$ cat config.mk
export PLATFORM = asap7
export DESIGN_NAME = serial_adder_ctrl
export DESIGN_NICKNAME = d
export VERILOG_FILES = /design/src/rtl/serial_adder_ctrl.sv
export SDC_FILE = /design/constraint.sdc
export NUM_CORES = 1
export LEC_CHECK = 0
export BUFFER_PORTS_ARGS = -buffer_cell BUFx2_ASAP7_75t_R
export CAP_MARGIN = 20
export CORE_UTILIZATION = 40
export CORNER = WC
export DETAILED_ROUTE_END_ITERATION = 7
export PLACE_DENSITY = 0.74
export SYNTH_ARGS = -nofsm -noshare
export SYNTH_HDL_FRONTEND = slang
export SYNTH_SLANG_ARGS = --single-unit
$ cat constraint.sdc
# times in ps, capacitances in fF
create_clock -name clk -period 603 [get_ports clk]
set_clock_uncertainty 10 [all_clocks]
set_input_delay 60.3 -clock clk [delete_from_list [all_inputs] [get_ports clk]]
set_output_delay 60.3 -clock clk [all_outputs]
set_load 0.5 [all_outputs]
$ cat src/rtl/serial_adder_ctrl.sv
// Bit-serial adder: one xor/and half-adder pair per stage, one bit per clock, LSB first.
// Optional macro SERIAL_ADDER_SUB_EN adds a 'sub' input for a-b via ~b and carry-in of 1.
module serial_adder_ctrl #(
  parameter int unsigned WIDTH = 8
) (
  input  logic             clk,
  input  logic             rst,
  input  logic             in_valid,
  output logic             in_ready,
  input  logic [WIDTH-1:0] a,
  input  logic [WIDTH-1:0] b,
  input  logic             cin,
`ifdef SERIAL_ADDER_SUB_EN
  input  logic             sub,
`endif
  output logic             out_valid,
  input  logic             out_ready,
  output logic [WIDTH-1:0] sum,
  output logic             cout,
  output logic             busy
);

  localparam int unsigned CNT_W = (WIDTH > 1) ? $clog2(WIDTH) : 1;

  typedef enum logic [1:0] {
    IDLE = 2'd0,
    RUN  = 2'd1,
    DONE = 2'd2
  } state_t;

  state_t             r_state;
  state_t             w_state_nxt;
  logic               w_accept;
  logic               w_shift;
  logic [WIDTH-1:0]   r_a_q;
  logic [WIDTH-1:0]   r_b_q;
  logic [WIDTH-1:0]   r_sum_q;
  logic               r_carry;
  logic [CNT_W-1:0]   r_cnt;
  logic               r_in_ready;
  logic               r_out_valid;
  logic               r_busy;
  logic [WIDTH-1:0]   w_b_in;
  logic               w_cin_in;
  logic               w_ha1_s;
  logic               w_ha1_c;
  logic               w_ha2_s;
  logic               w_ha2_c;
  logic               w_carry_nxt;

`ifdef SERIAL_ADDER_SUB_EN
  assign w_b_in   = sub ? ~b : b;
  assign w_cin_in = sub | cin & ~sub;
`else
  assign w_b_in   = b;
  assign w_cin_in = cin;
`endif

  // Full-adder cell built from two half-adder stages plus an OR for carry
  assign w_ha1_s     = r_a_q[0] ^ r_b_q[0];
  assign w_ha1_c     = r_a_q[0] & r_b_q[0];
  assign w_ha2_s     = w_ha1_s ^ r_carry;
  assign w_ha2_c     = w_ha1_s & r_carry;
  assign w_carry_nxt = w_ha1_c | w_ha2_c;

  always_ff @(posedge clk) begin
    if (rst) r_state <= IDLE;
    else     r_state <= w_state_nxt;
  end

  always_comb begin
    w_state_nxt = r_state;
    w_accept    = 1'b0;
    w_shift     = 1'b0;
    case (r_state)
      IDLE: begin
        if (in_valid) begin
          w_accept    = 1'b1;
          w_state_nxt = RUN;
        end
      end
      RUN: begin
        w_shift = 1'b1;
        if (r_cnt == CNT_W'(WIDTH - 1)) w_state_nxt = DONE;
      end
      DONE: begin
        if (out_ready) w_state_nxt = IDLE;
      end
      default: w_state_nxt = IDLE;
    endcase
  end

  // Operand/result shift registers; sum_q and carry double as the held result
  always_ff @(posedge clk) begin
    if (rst) begin
      r_a_q   <= '0;
      r_b_q   <= '0;
      r_sum_q <= '0;
      r_carry <= 1'b0;
      r_cnt   <= '0;
    end else if (w_accept) begin
      r_a_q   <= a;
      r_b_q   <= w_b_in;
      r_sum_q <= '0;
      r_carry <= w_cin_in;
      r_cnt   <= '0;
    end else if (w_shift) begin
      r_a_q   <= {1'b0, r_a_q[WIDTH-1:1]};
      r_b_q   <= {1'b0, r_b_q[WIDTH-1:1]};
      r_sum_q <= {w_ha2_s, r_sum_q[WIDTH-1:1]};
      r_carry <= w_carry_nxt;
      r_cnt   <= r_cnt + CNT_W'(1);
    end
  end

  // Handshake flags registered from the next state so they track r_state exactly
  always_ff @(posedge clk) begin
    if (rst) begin
      r_in_ready  <= 1'b1;
      r_out_valid <= 1'b0;
      r_busy      <= 1'b0;
    end else begin
      r_in_ready  <= (w_state_nxt == IDLE);
      r_out_valid <= (w_state_nxt == DONE);
      r_busy      <= (w_state_nxt != IDLE);
    end
  end

  assign in_ready  = r_in_ready;
  assign out_valid = r_out_valid;
  assign busy      = r_busy;
  assign sum       = r_sum_q;
  assign cout      = r_carry;

endmodule

==> results of run 1 <==
worst max-delay path: cells and delay by family, from the launching register on:
family	cells	cell delay (ps)
buffers and inverters	1	23
AND/OR/NAND/NOR	2	163
AO/OA/AOI/OAI	1	62
flip-flops	1	131
area by class of cell:
type	instances	share of cell area, %
clock buffers	8	4.05
repair buffers	38	11.3
inverters	31	6.08
multi-input cells	75	33.9
well taps	54	6.44
flip-flops and latches	32	38.2
Yosys cell counts, types with 2 or more instances:
| master | number |
|---|---|
| DFFHQNx1 | 32 |
| AND4x1 | 3 |
| AO221x1 | 4 |
| INVx2 | 2 |
| AO221x2 | 10 |
| AO21x1 | 9 |
| OR3x1 | 3 |
| BUFx12f | 3 |
| OA21x2 | 2 |
| NOR2x1 | 15 |
| AND2x2 | 2 |
| OA211x2 | 8 |
| NAND2x1 | 3 |
| BUFx6f | 10 |
| BUFx2 | 2 |
| INVx1 | 28 |
| BUFx3 | 3 |
| AOI21x1 | 4 |
| AND3x1 | 3 |
cell families after synthesis:
kind of cell	share of synthesized area, %
flops	42.9
xor+xnor	0.737
simple gates	13.9
fa+ha+maj	0.938
buf+inv	19.0
compound gates	22.6
sequential cells by signal (all words and copies together), names as in the netlist:
signal / cells
r_a_q: 8
r_b_q: 8
sum: 8
r_cnt: 3
r_state: 2
busy: 1
cout: 1
in_ready: 1
stage by stage:
step	util [%]	power, uW	cells
2_1_floorplan	-	69.0	156
3_3_place_gp	43.1	69.5	225
3_5_place_dp	43.1	69.6	225
4_1_cts	45.1	108	234
5_1_grt	45.7	111	238
6_report	45.7	108	238
metal layers:
layer,track usage (%),routed length [um]
M7,0,0
M6,0,0
M5,2.31,13
M4,3.10,37
M3,7.79,143
M2,10.9,139
power breakdown:
group / switching (uW) / leakage (uW) / internal (uW) / total (uW)
combinational: 5.99 / 0.182 / 7.22 / 13.4
sequential: 1.68 / 0.0864 / 52.7 / 54.5
clock: 16.6 / 0.0174 / 23.2 / 39.8
total: 24.3 / 0.285 / 83.1 / 108
final timing paths:
check	startpoint	endpoint	slack [ps]
setup / recovery	r_state[1]	r_b_q[2]	211
hold reg to reg	r_cnt[2]	r_cnt[2]	87
setup reg to reg	r_state[1]	r_b_q[2]	211
hold / removal	b[5]	r_b_q[5]	11
repair_timing:
| action | 4_1_cts | 5_1_grt |
|---|---|---|
| hold endpoints to repair | 2 | 4 |
| hold buffers | 1 | 4 |
| endpoints found under the setup margin | 0 | 0 |
==> run_results.csv, run 1 <==
group,metric,value,unit
placed_design,pre_cts_slack,218,ps
sta,hold_viol_final,0,
placed_design,place_area,23.1,um^2
worst_hold_path,min_path_type,"input port to register",
clock_network,postCtsSetupBuffers,0,
clock_network,root_buffer,"BUFx2",
yosys,netlist_top_cells_area,"DFFHQNx1 43%, AO221x2 7.4%, BUFx6f 6.7%",
sta,tns,0,ps
final_layout,n_antenna_cell,0,
flow_run,maxCapViolations,0,
floorplan,coreArea,53.5,um^2
detailed_routing,drt-initial-drc-count,86,
run_status,status,"finished clean",
clock_network,clock_sinks,32,
clock_network,clkLatencyLatePin,75,ps
sta,tightestPinTransition,233,ps
global_route,gr-total-overflow,0,
critical_path,crit_path_start_kind,"register",
critical_path,cp-end-kind,"register",
final_layout,stdcell_area,24.5,um^2
global_route,grt_pass1_wl,540,um
global_route,grtUsageTotal,4.85,%
yosys,syn_area,21.8,um^2
clock_network,clk_path_buf_depth,2,
yosys,synth-seq-area-share,42.9,%
floorplan,num_rows,27,
yosys,yosys.area.top_type,"DFFHQNx1",
critical_path,critical_path_required,667,ps
sta,setup_ws,211,ps
detailed_routing,wl,334,um
detailed_routing,wl_per_cell,1.40,um
yosys,synth_area_per_cell,0.140,um^2
floorplan,dieArea,87.9,um^2
detailed_routing,routed_via_density,5.74,
detailed_routing,ant_nets,0,
power,irDropWorstVdd,1.08,mV
placed_design,dp_hpwl,250,um
yosys,ys_dominant_reg_cell,"DFFHQNx1",
yosys,async_flop_share,0,%
power,cellPowerDensity,4400,nW/um^2
floorplan,ios,33,
critical_path,path_cells,"INVx8 -> OR3x1 -> NOR2x1 -> AO221x2",
final_layout,fin_nets,205,
final_layout,drive_gt1_share,41.3,%
sta,timing.hold.ws,11.0,ps
clock_network,cts_resized,0,
floorplan,die_w,9.38,um
yosys,yosysUniqueCellTypes,29,
yosys,ys_ff_latch,32,
placed_design,port_buffers,32,
clock_network,cts_tree,"done",
critical_path,cp_max_fo,14,
sta,fmax,2.55,GHz
clock_network,clk_pin_slew,49,ps
sta,fin_crit,392,ps
critical_path,crit_slowest_cell,"DFFHQNx1",
yosys,syn-num-nets,178,
placed_design,globalplace.congestion,0.517,
power,leakagePower,0.285,uW
worst_hold_path,hold_depth,2,
sta,drv_slew,0,
yosys,netlist_instances,156,
sta,max_slew_margin,27.0,%
clock_network,htree_levels,2,
critical_path,ff2ff_path_depth,4,
yosys,synth_top_cell_area_share,42.9,%
floorplan,start_util,40.7,%
sta,grt_setup_unrepaired,"no",
yosys,synth.yosys.warnings,1,
critical_path,critPathArrivalTime,456,ps
global_route,grt_max_degree,16,
detailed_routing,route.detailed.drc,0,
detailed_routing,dr.pass1.iters,4,
global_route,grt_pass1_vias,1230,
final_layout,fillers,279,
detailed_routing,dr_total_vias,1366,
final_layout,multiInputGateArea,8.30,um^2
final_layout,area_growth,12.3,%
final_layout,final_cell_mix,"44 x BUFx2, 32 x DFFHQNx1, 28 x INVx1, 15 x NOR2x1, 10 x AO221x2",
sta,finalCritPeriodShare,65.0,%
final_layout,regArea,9.33,um^2
final_layout,layout_commonest_cell,"BUFx2",
sta,finalSetupViolations,0,
floorplan,die_y,9.38,um
critical_path,max_stage_delay,131,ps
critical_path,worstSetupPathType,"register to register",
clock_network,cts_buffers,5,
Power figures use the tool's default switching activity.
==> run 2, diff against run 1 <==
ABC_AREA = 1   (was unset)
PLACE_DENSITY = 0.73   (was 0.74)
clock period = 400 ps   (was 603 ps; I/O delays follow)
==> run 2 against run 1 <==
Net effect:
- hold slack worse by 3.7 ps
- clock-buffer cell count did not move
- first-iteration DRC count decreased by 83%
- critical path depth stayed put
- synthesized cell count up 26%
- utilization grew 4.6 points
- sequential share of layout area is 8.5 points lower
==> run_results.csv, run 2 <==
group,metric,value,unit
run_status,status,"finished clean",
yosys,synth-seq-area-share,36.0,%
yosys,synth.yosys.warnings,1,
final_layout,stdcell_area,31.4,um^2
placed_design,dp_hpwl,307,um
sta,drv_slew,0,
power,power,158,uW
critical_path,crit_slowest_cell,"DFFHQNx1",
critical_path,critPathArrivalTime,440,ps
final_layout,fin_nets,274,
final_layout,fillers,345,
detailed_routing,routed_via_density,5.64,
sta,hold_viol_final,0,
placed_design,port_buffers,32,
global_route,grt_pass1_wl,731,um
detailed_routing,ant_nets,0,
detailed_routing,wl_per_cell,1.32,um
power,leakagePower,0.343,uW
final_layout,layout_commonest_cell,"BUFx2",
worst_hold_path,worstHoldStart,"a[5]",
detailed_routing,wl_m4,31,um
critical_path,crit_family,"simple AND/OR/NAND/NOR gates",
yosys,syn_area,25.9,um^2
clock_network,root_buffer,"BUFx2",
clock_network,clock_sinks,32,
critical_path,cp_max_fo,11,
flow_run,maxCapViolations,0,
detailed_routing,drt-initial-drc-count,15,
final_layout,regArea,9.33,um^2
sta,tightestPinTransition,211,ps
placed_design,place_area,29.4,um^2
sta,tns,0,ps
clock_network,cts_tree,"done",
floorplan,ios,33,
worst_hold_path,min_path_type,"input port to register",
critical_path,critical_path_required,457,ps
yosys,syn-num-nets,218,
floorplan,dieArea,101,um^2
detailed_routing,wl_m2,155,um
final_layout,area_growth,21.2,%
critical_path,path_cells,"BUFx2 -> NAND3x2 -> NAND2x1 -> NOR3x1",
floorplan,die_w,10.1,um
detailed_routing,wl,409,um
sta,finalSetupViolations,0,
power,combPwrFrac,21.8,%
yosys,ys_ff_latch,32,
floorplan,start_util,41.4,%
power,cellPowerDensity,5020,nW/um^2
detailed_routing,dr_total_vias,1753,
final_layout,final_cell_mix,"66 x BUFx2, 42 x OAI21x1, 32 x DFFHQNx1, 31 x INVx1, 27 x NAND2x1",
global_route,grtUsageTotal,5.66,%
power,switchingPower,47.4,uW
power,p_sw_share,30.1,%
clock_network,htree_levels,2,
final_layout,multiInputGateArea,13.6,um^2
yosys,netlist_instances,196,
yosys,yosys.area.top_type,"DFFHQNx1",
critical_path,crit_path_start_kind,"register",
sta,fin_crit,383,ps
clock_network,clkLatencyLatePin,75,ps
yosys,synthTopCellsByCount,"42 x OAI21x1, 32 x DFFHQNx1, 31 x INVx1, 27 x NAND2x1, 15 x NAND3x1",
floorplan,num_rows,29,
yosys,ys_dominant_reg_cell,"DFFHQNx1",
global_route,grt_pass1_vias,1790,
floorplan,coreArea,62.6,um^2
power,p_seq_share,52.0,%
critical_path,cp-startpoint,"r_state[0]",
critical_path,worstSetupPathType,"register to register",
critical_path,reg2reg_from,"r_state[0]",
detailed_routing,dr.pass1.iters,2,
power,p_clk_share,26.1,%
yosys,yosysUniqueCellTypes,25,
clock_network,clk_path_buf_depth,2,
sta,fmax,2.61,GHz
floorplan,die_y,10.1,um
yosys,synth_top_cell_area_share,36.0,%
final_layout,n_antenna_cell,0,
power,irDropWorstVdd,1.16,mV
power,p_int,110,uW
critical_path,max_stage_delay,118,ps
yosys,async_flop_share,0,%
critical_path,cp_num_buf_inv,1,
yosys,synth_area_per_cell,0.132,um^2
clock_network,postCtsSetupBuffers,0,
sta,grt_setup_unrepaired,"no",
global_route,grt_max_degree,16,
clock_network,cts_buffers,5,
sta,max_slew_margin,34.1,%
clock_network,clk_pin_slew,46,ps
detailed_routing,m3_length,198,um
critical_path,cp-end-kind,"register",
placed_design,globalplace.congestion,0.503,
yosys,netlist_top_cells_area,"DFFHQNx1 36%, OAI21x1 19%, NAND3x1 9.3%",
final_layout,drive_gt1_share,31.6,%
sta,finalCritPeriodShare,95.8,%
yosys,synth_most_common_cell,"OAI21x1",
detailed_routing,route.detailed.drc,0,
global_route,gr-total-overflow,0,
## run 2: final cells by class
class / count / area share [%]
timing repair buffer: 60 / 14.1
sequential: 32 / 29.7
inverter: 36 / 5.61
multi-input combinational: 117 / 43.2
clock buffer: 8 / 1.99
tap: 58 / 5.38
## run 2: cells by family (layout without fill, tap and decap cells)
family / count (synthesis) / count (layout) / synth area share (%)
XOR/XNOR: 1 / 1 / 0.618
flip-flops: 32 / 32 / 36.0
adder cells (fa/ha/maj): 1 / 1 / 0.787
buffers and inverters: 47 / 104 / 11.6
AO/OA/AOI/OAI: 61 / 61 / 27.0
AND/OR/NAND/NOR: 54 / 54 / 23.9
## run 2: metrics by stage
| step | hold WS [ps] | utilization (%) | worst slack (ps) | instances |
|---|---|---|---|---|
| 2_1_floorplan | 41.8 | - | 43.0 | 196 |
| 3_3_place_gp | 63.1 | 47.0 | 31.8 | 284 |
| 3_5_place_dp | 63.6 | 47.0 | 27.0 | 284 |
| 4_1_cts | 5.47 | 50.3 | 16.9 | 311 |
| 5_1_grt | 1.18 | 50.3 | 2.40 | 311 |
| 6_report | 7.36 | 50.3 | 17.0 | 311 |
## run 2: path summary, 6_finish.rpt
kind	cells after the start	slack, ps	end
setup / recovery	4	17	r_cnt[2]
hold / removal	4	7	r_a_q[5]
setup reg to reg	4	17	r_cnt[2]
hold reg to reg	3	84	r_a_q[2]
## run 2: repair_timing
action,4_1_cts,5_1_grt
hold endpoints to repair,17,0
gates resized for setup,0,0
hold buffers,19,0
## run 2: layer usage
layer  global-route usage (%)  vias up  part of all wire (%)
M4                       2.41       26                   7.6
M2                       11.6      930                    38
M1                          -      729                     -
M6                          0        0                     0
M3                       11.1       68                    48
M5                       2.64        0                   5.6
M7                          0        -                     0
## run 2: worst min-delay path, cell delays in order
cell and delay (ps):
BUFx2 23, BUFx2 27, NOR2x1 17, OAI21x1 13
## run 2: power groups by stage
stage / clock, uW / sequential [uW] / combinational (uW)
4_1_cts: 42.2 / 82.1 / 34.7
6_report: 41.2 / 82.1 / 34.5
5_1_grt: 44.8 / 82.3 / 36.3
2_1_floorplan: 0 / 85.2 / 26.9
3_5_place_dp: 0 / 85.2 / 32.2
3_3_place_gp: 0 / 85.2 / 32.1
==> run 3, diff against run 2 <==
CORE_UTILIZATION = 35   (was 40)
PLACE_DENSITY = 0.67   (was 0.73)
==> run 3 against run 2 <==
Net effect:
- global-route usage decreased by 0.46 points
- setup slack got worse by 4.2 ps
- first-iteration DRC count increased by 150%
- flip-flop and latch count unchanged
- sequential share of layout area about the same
- combinational power about the same
- utilization decreased by 6.1 points
- power increased by 0.12%
- largest power group unchanged
- largest cell class unchanged
==> run_results.csv, run 3 (synthesized netlist as in run 2, its figures left out) <==
group,metric,value,unit
final_layout,fillers,384,
critical_path,critPathArrivalTime,451,ps
power,cellPowerDensity,5010,nW/um^2
clock_network,clkLatencyLatePin,75,ps
detailed_routing,ant_nets,0,
global_route,m3_usage,9.93,%
global_route,grt_max_degree,18,
clock_network,clk_pin_slew,45,ps
placed_design,globalplace.congestion,0.495,
critical_path,r2r-end,"r_a_q[7]",
global_route,grt_pass1_vias,1754,
detailed_routing,route.detailed.drc,0,
detailed_routing,dr.pass1.iters,4,
final_layout,final_cell_mix,"62 x BUFx2, 42 x OAI21x1, 31 x INVx1, 31 x DFFHQNx1, 26 x NAND2x1",
detailed_routing,routed_via_density,5.55,
critical_path,crit_family,"buffers and inverters",
detailed_routing,m3_length,199,um
clock_network,cts_buffers,5,
floorplan,ios,33,
global_route,grtUsagem4,1.71,%
clock_network,root_buffer,"BUFx2",
placed_design,port_buffers,32,
critical_path,crit_path_start_kind,"register",
run_status,status,"finished clean",
critical_path,crit_end,"r_a_q[7]",
power,leakagePower,0.343,uW
critical_path,cp-end-kind,"register",
critical_path,worstSetupPathType,"register to register",
critical_path,path_cells,"BUFx2 -> NAND3x2 -> BUFx6f -> INVx1 -> NAND2x1 -> AOI21x1 -> BUFx2",
final_layout,area_growth,21.6,%
critical_path,cp_max_fo,12,
sta,drv_slew,0,
final_layout,layout_commonest_cell,"BUFx2",
worst_hold_path,min_path_type,"input port to register",
placed_design,dp_hpwl,305,um
floorplan,num_rows,31,
clock_network,clock_sinks,32,
detailed_routing,wl_m4,26,um
critical_path,critical_path_cell_count,7,
final_layout,finalCoreUtilization,44.2,%
clock_network,cts_tree,"done",
critical_path,crit_slowest_cell,"DFFHQNx2",
detailed_routing,wl_per_cell,1.36,um
critical_path,reg2reg_from,"r_state[0]",
floorplan,die_w,10.6,um
final_layout,fin_nets,273,
critical_path,reg2reg_slack,13,ps
placed_design,dp.cells,287,
global_route,gr-total-overflow,0,
global_route,grt_busiest_layer,"M2",
sta,tightestPinTransition,132,ps
final_layout,n_antenna_cell,0,
detailed_routing,wl_m2,170,um
final_layout,instances_no_fill,313,
floorplan,coreArea,71.4,um^2
global_route,grt_pass1_wl,758,um
floorplan,start_util,36.3,%
critical_path,ff2ff_path_depth,7,
floorplan,dieArea,113,um^2
sta,fmax,2.58,GHz
flow_run,maxCapViolations,0,
final_layout,drive_gt1_share,31.9,%
sta,grt_setup_unrepaired,"no",
global_route,grtUsageTotal,5.21,%
detailed_routing,wl,425,um
floorplan,die_y,10.6,um
power,irDropWorstVdd,1.14,mV
sta,fin_crit,387,ps
detailed_routing,drt-initial-drc-count,37,
detailed_routing,dr_total_vias,1738,
critical_path,cp-startpoint,"r_state[0]",
global_route,grt_use_m2,11.2,%
sta,max_slew_margin,58.7,%
critical_path,cp_num_buf_inv,4,
critical_path,max_stage_delay,129,ps
critical_path,critical_path_required,464,ps
clock_network,clk_path_buf_depth,2,
sta,hold_viol_final,0,
critical_path,crit_top_cell,"BUFx2",
sta,finalSetupViolations,0,
sta,finalCritPeriodShare,96.8,%
clock_network,htree_levels,2,
[run 3: cell types whose count changed in the layout (fill, tap and decap cells not counted), sizes merged]
cell / delta
BUF: -2
[run 3: worst min-delay path by stage]
stage | from | to | slack [ps] | cells past startpoint
2_1_floorplan | a[3] | r_a_q[3] | 42 | 2
3_3_place_gp | rst | r_b_q[7] | 64 | 2
3_5_place_dp | rst | r_a_q[7] | 63 | 2
4_1_cts | b[6] | r_b_q[6] | 8 | 4
5_1_grt | a[4] | r_a_q[4] | 5 | 4
6_report | a[4] | r_a_q[4] | 9 | 4
[run 3: stage by stage]
stage                     area (um^2)  power (uW)  hold WS, ps  setup WS [ps]  setup TNS, ps
after global routing             31.6         163         5.17           2.57              0
final                            31.6         158         8.99           12.8              0
after CTS                        31.5         159         7.61           8.46              0
after global placement           29.5         117         64.2          -2.39          -2.39
after floorplan                  25.9         112         41.8           43.0              0
after detailed placement         29.5         118         63.1          -5.74          -5.74
[run 3: per-layer routing]
metal	vias to the layer above	part of all wire (%)
M1	726	-
M2	922	40
M3	59	47
M4	31	6.1
M5	0	6.8
M6	0	0
M7	-	0
[run 3: tightest hold or removal path: cells and delay by family]
| kind | cells | cell delay (ps) |
|---|---|---|
| AO/OA/AOI/OAI | 1 | 13 |
| buffers and inverters | 2 | 50 |
| AND/OR/NAND/NOR | 1 | 17 |
[run 3: where the power goes]
| group | switching (uW) | internal (uW) | leakage [uW] |
|---|---|---|---|
| clock | 24.1 | 17.0 | 0.00849 |
| combinational | 20.8 | 13.4 | 0.248 |
| sequential | 2.82 | 79.3 | 0.0864 |
| total | 47.8 | 110 | 0.343 |
[run 3: cell type report]
class | count | area [um^2] | share of cell area (%)
multi-input cells | 117 | 13.6 | 43.3
flip-flops and latches | 32 | 9.35 | 29.6
repair buffers | 59 | 4.39 | 13.9
well taps | 62 | 1.81 | 5.73
inverters | 36 | 1.76 | 5.59
clock buffers | 7 | 0.598 | 1.89
[run 3: timing repair]
item,CTS,global route
hold buffers,19,0
hold endpoints to repair,17,0
setup buffers,0,0
pin swaps,0,0
resized for setup,1,1
endpoints found under the setup margin,1,1
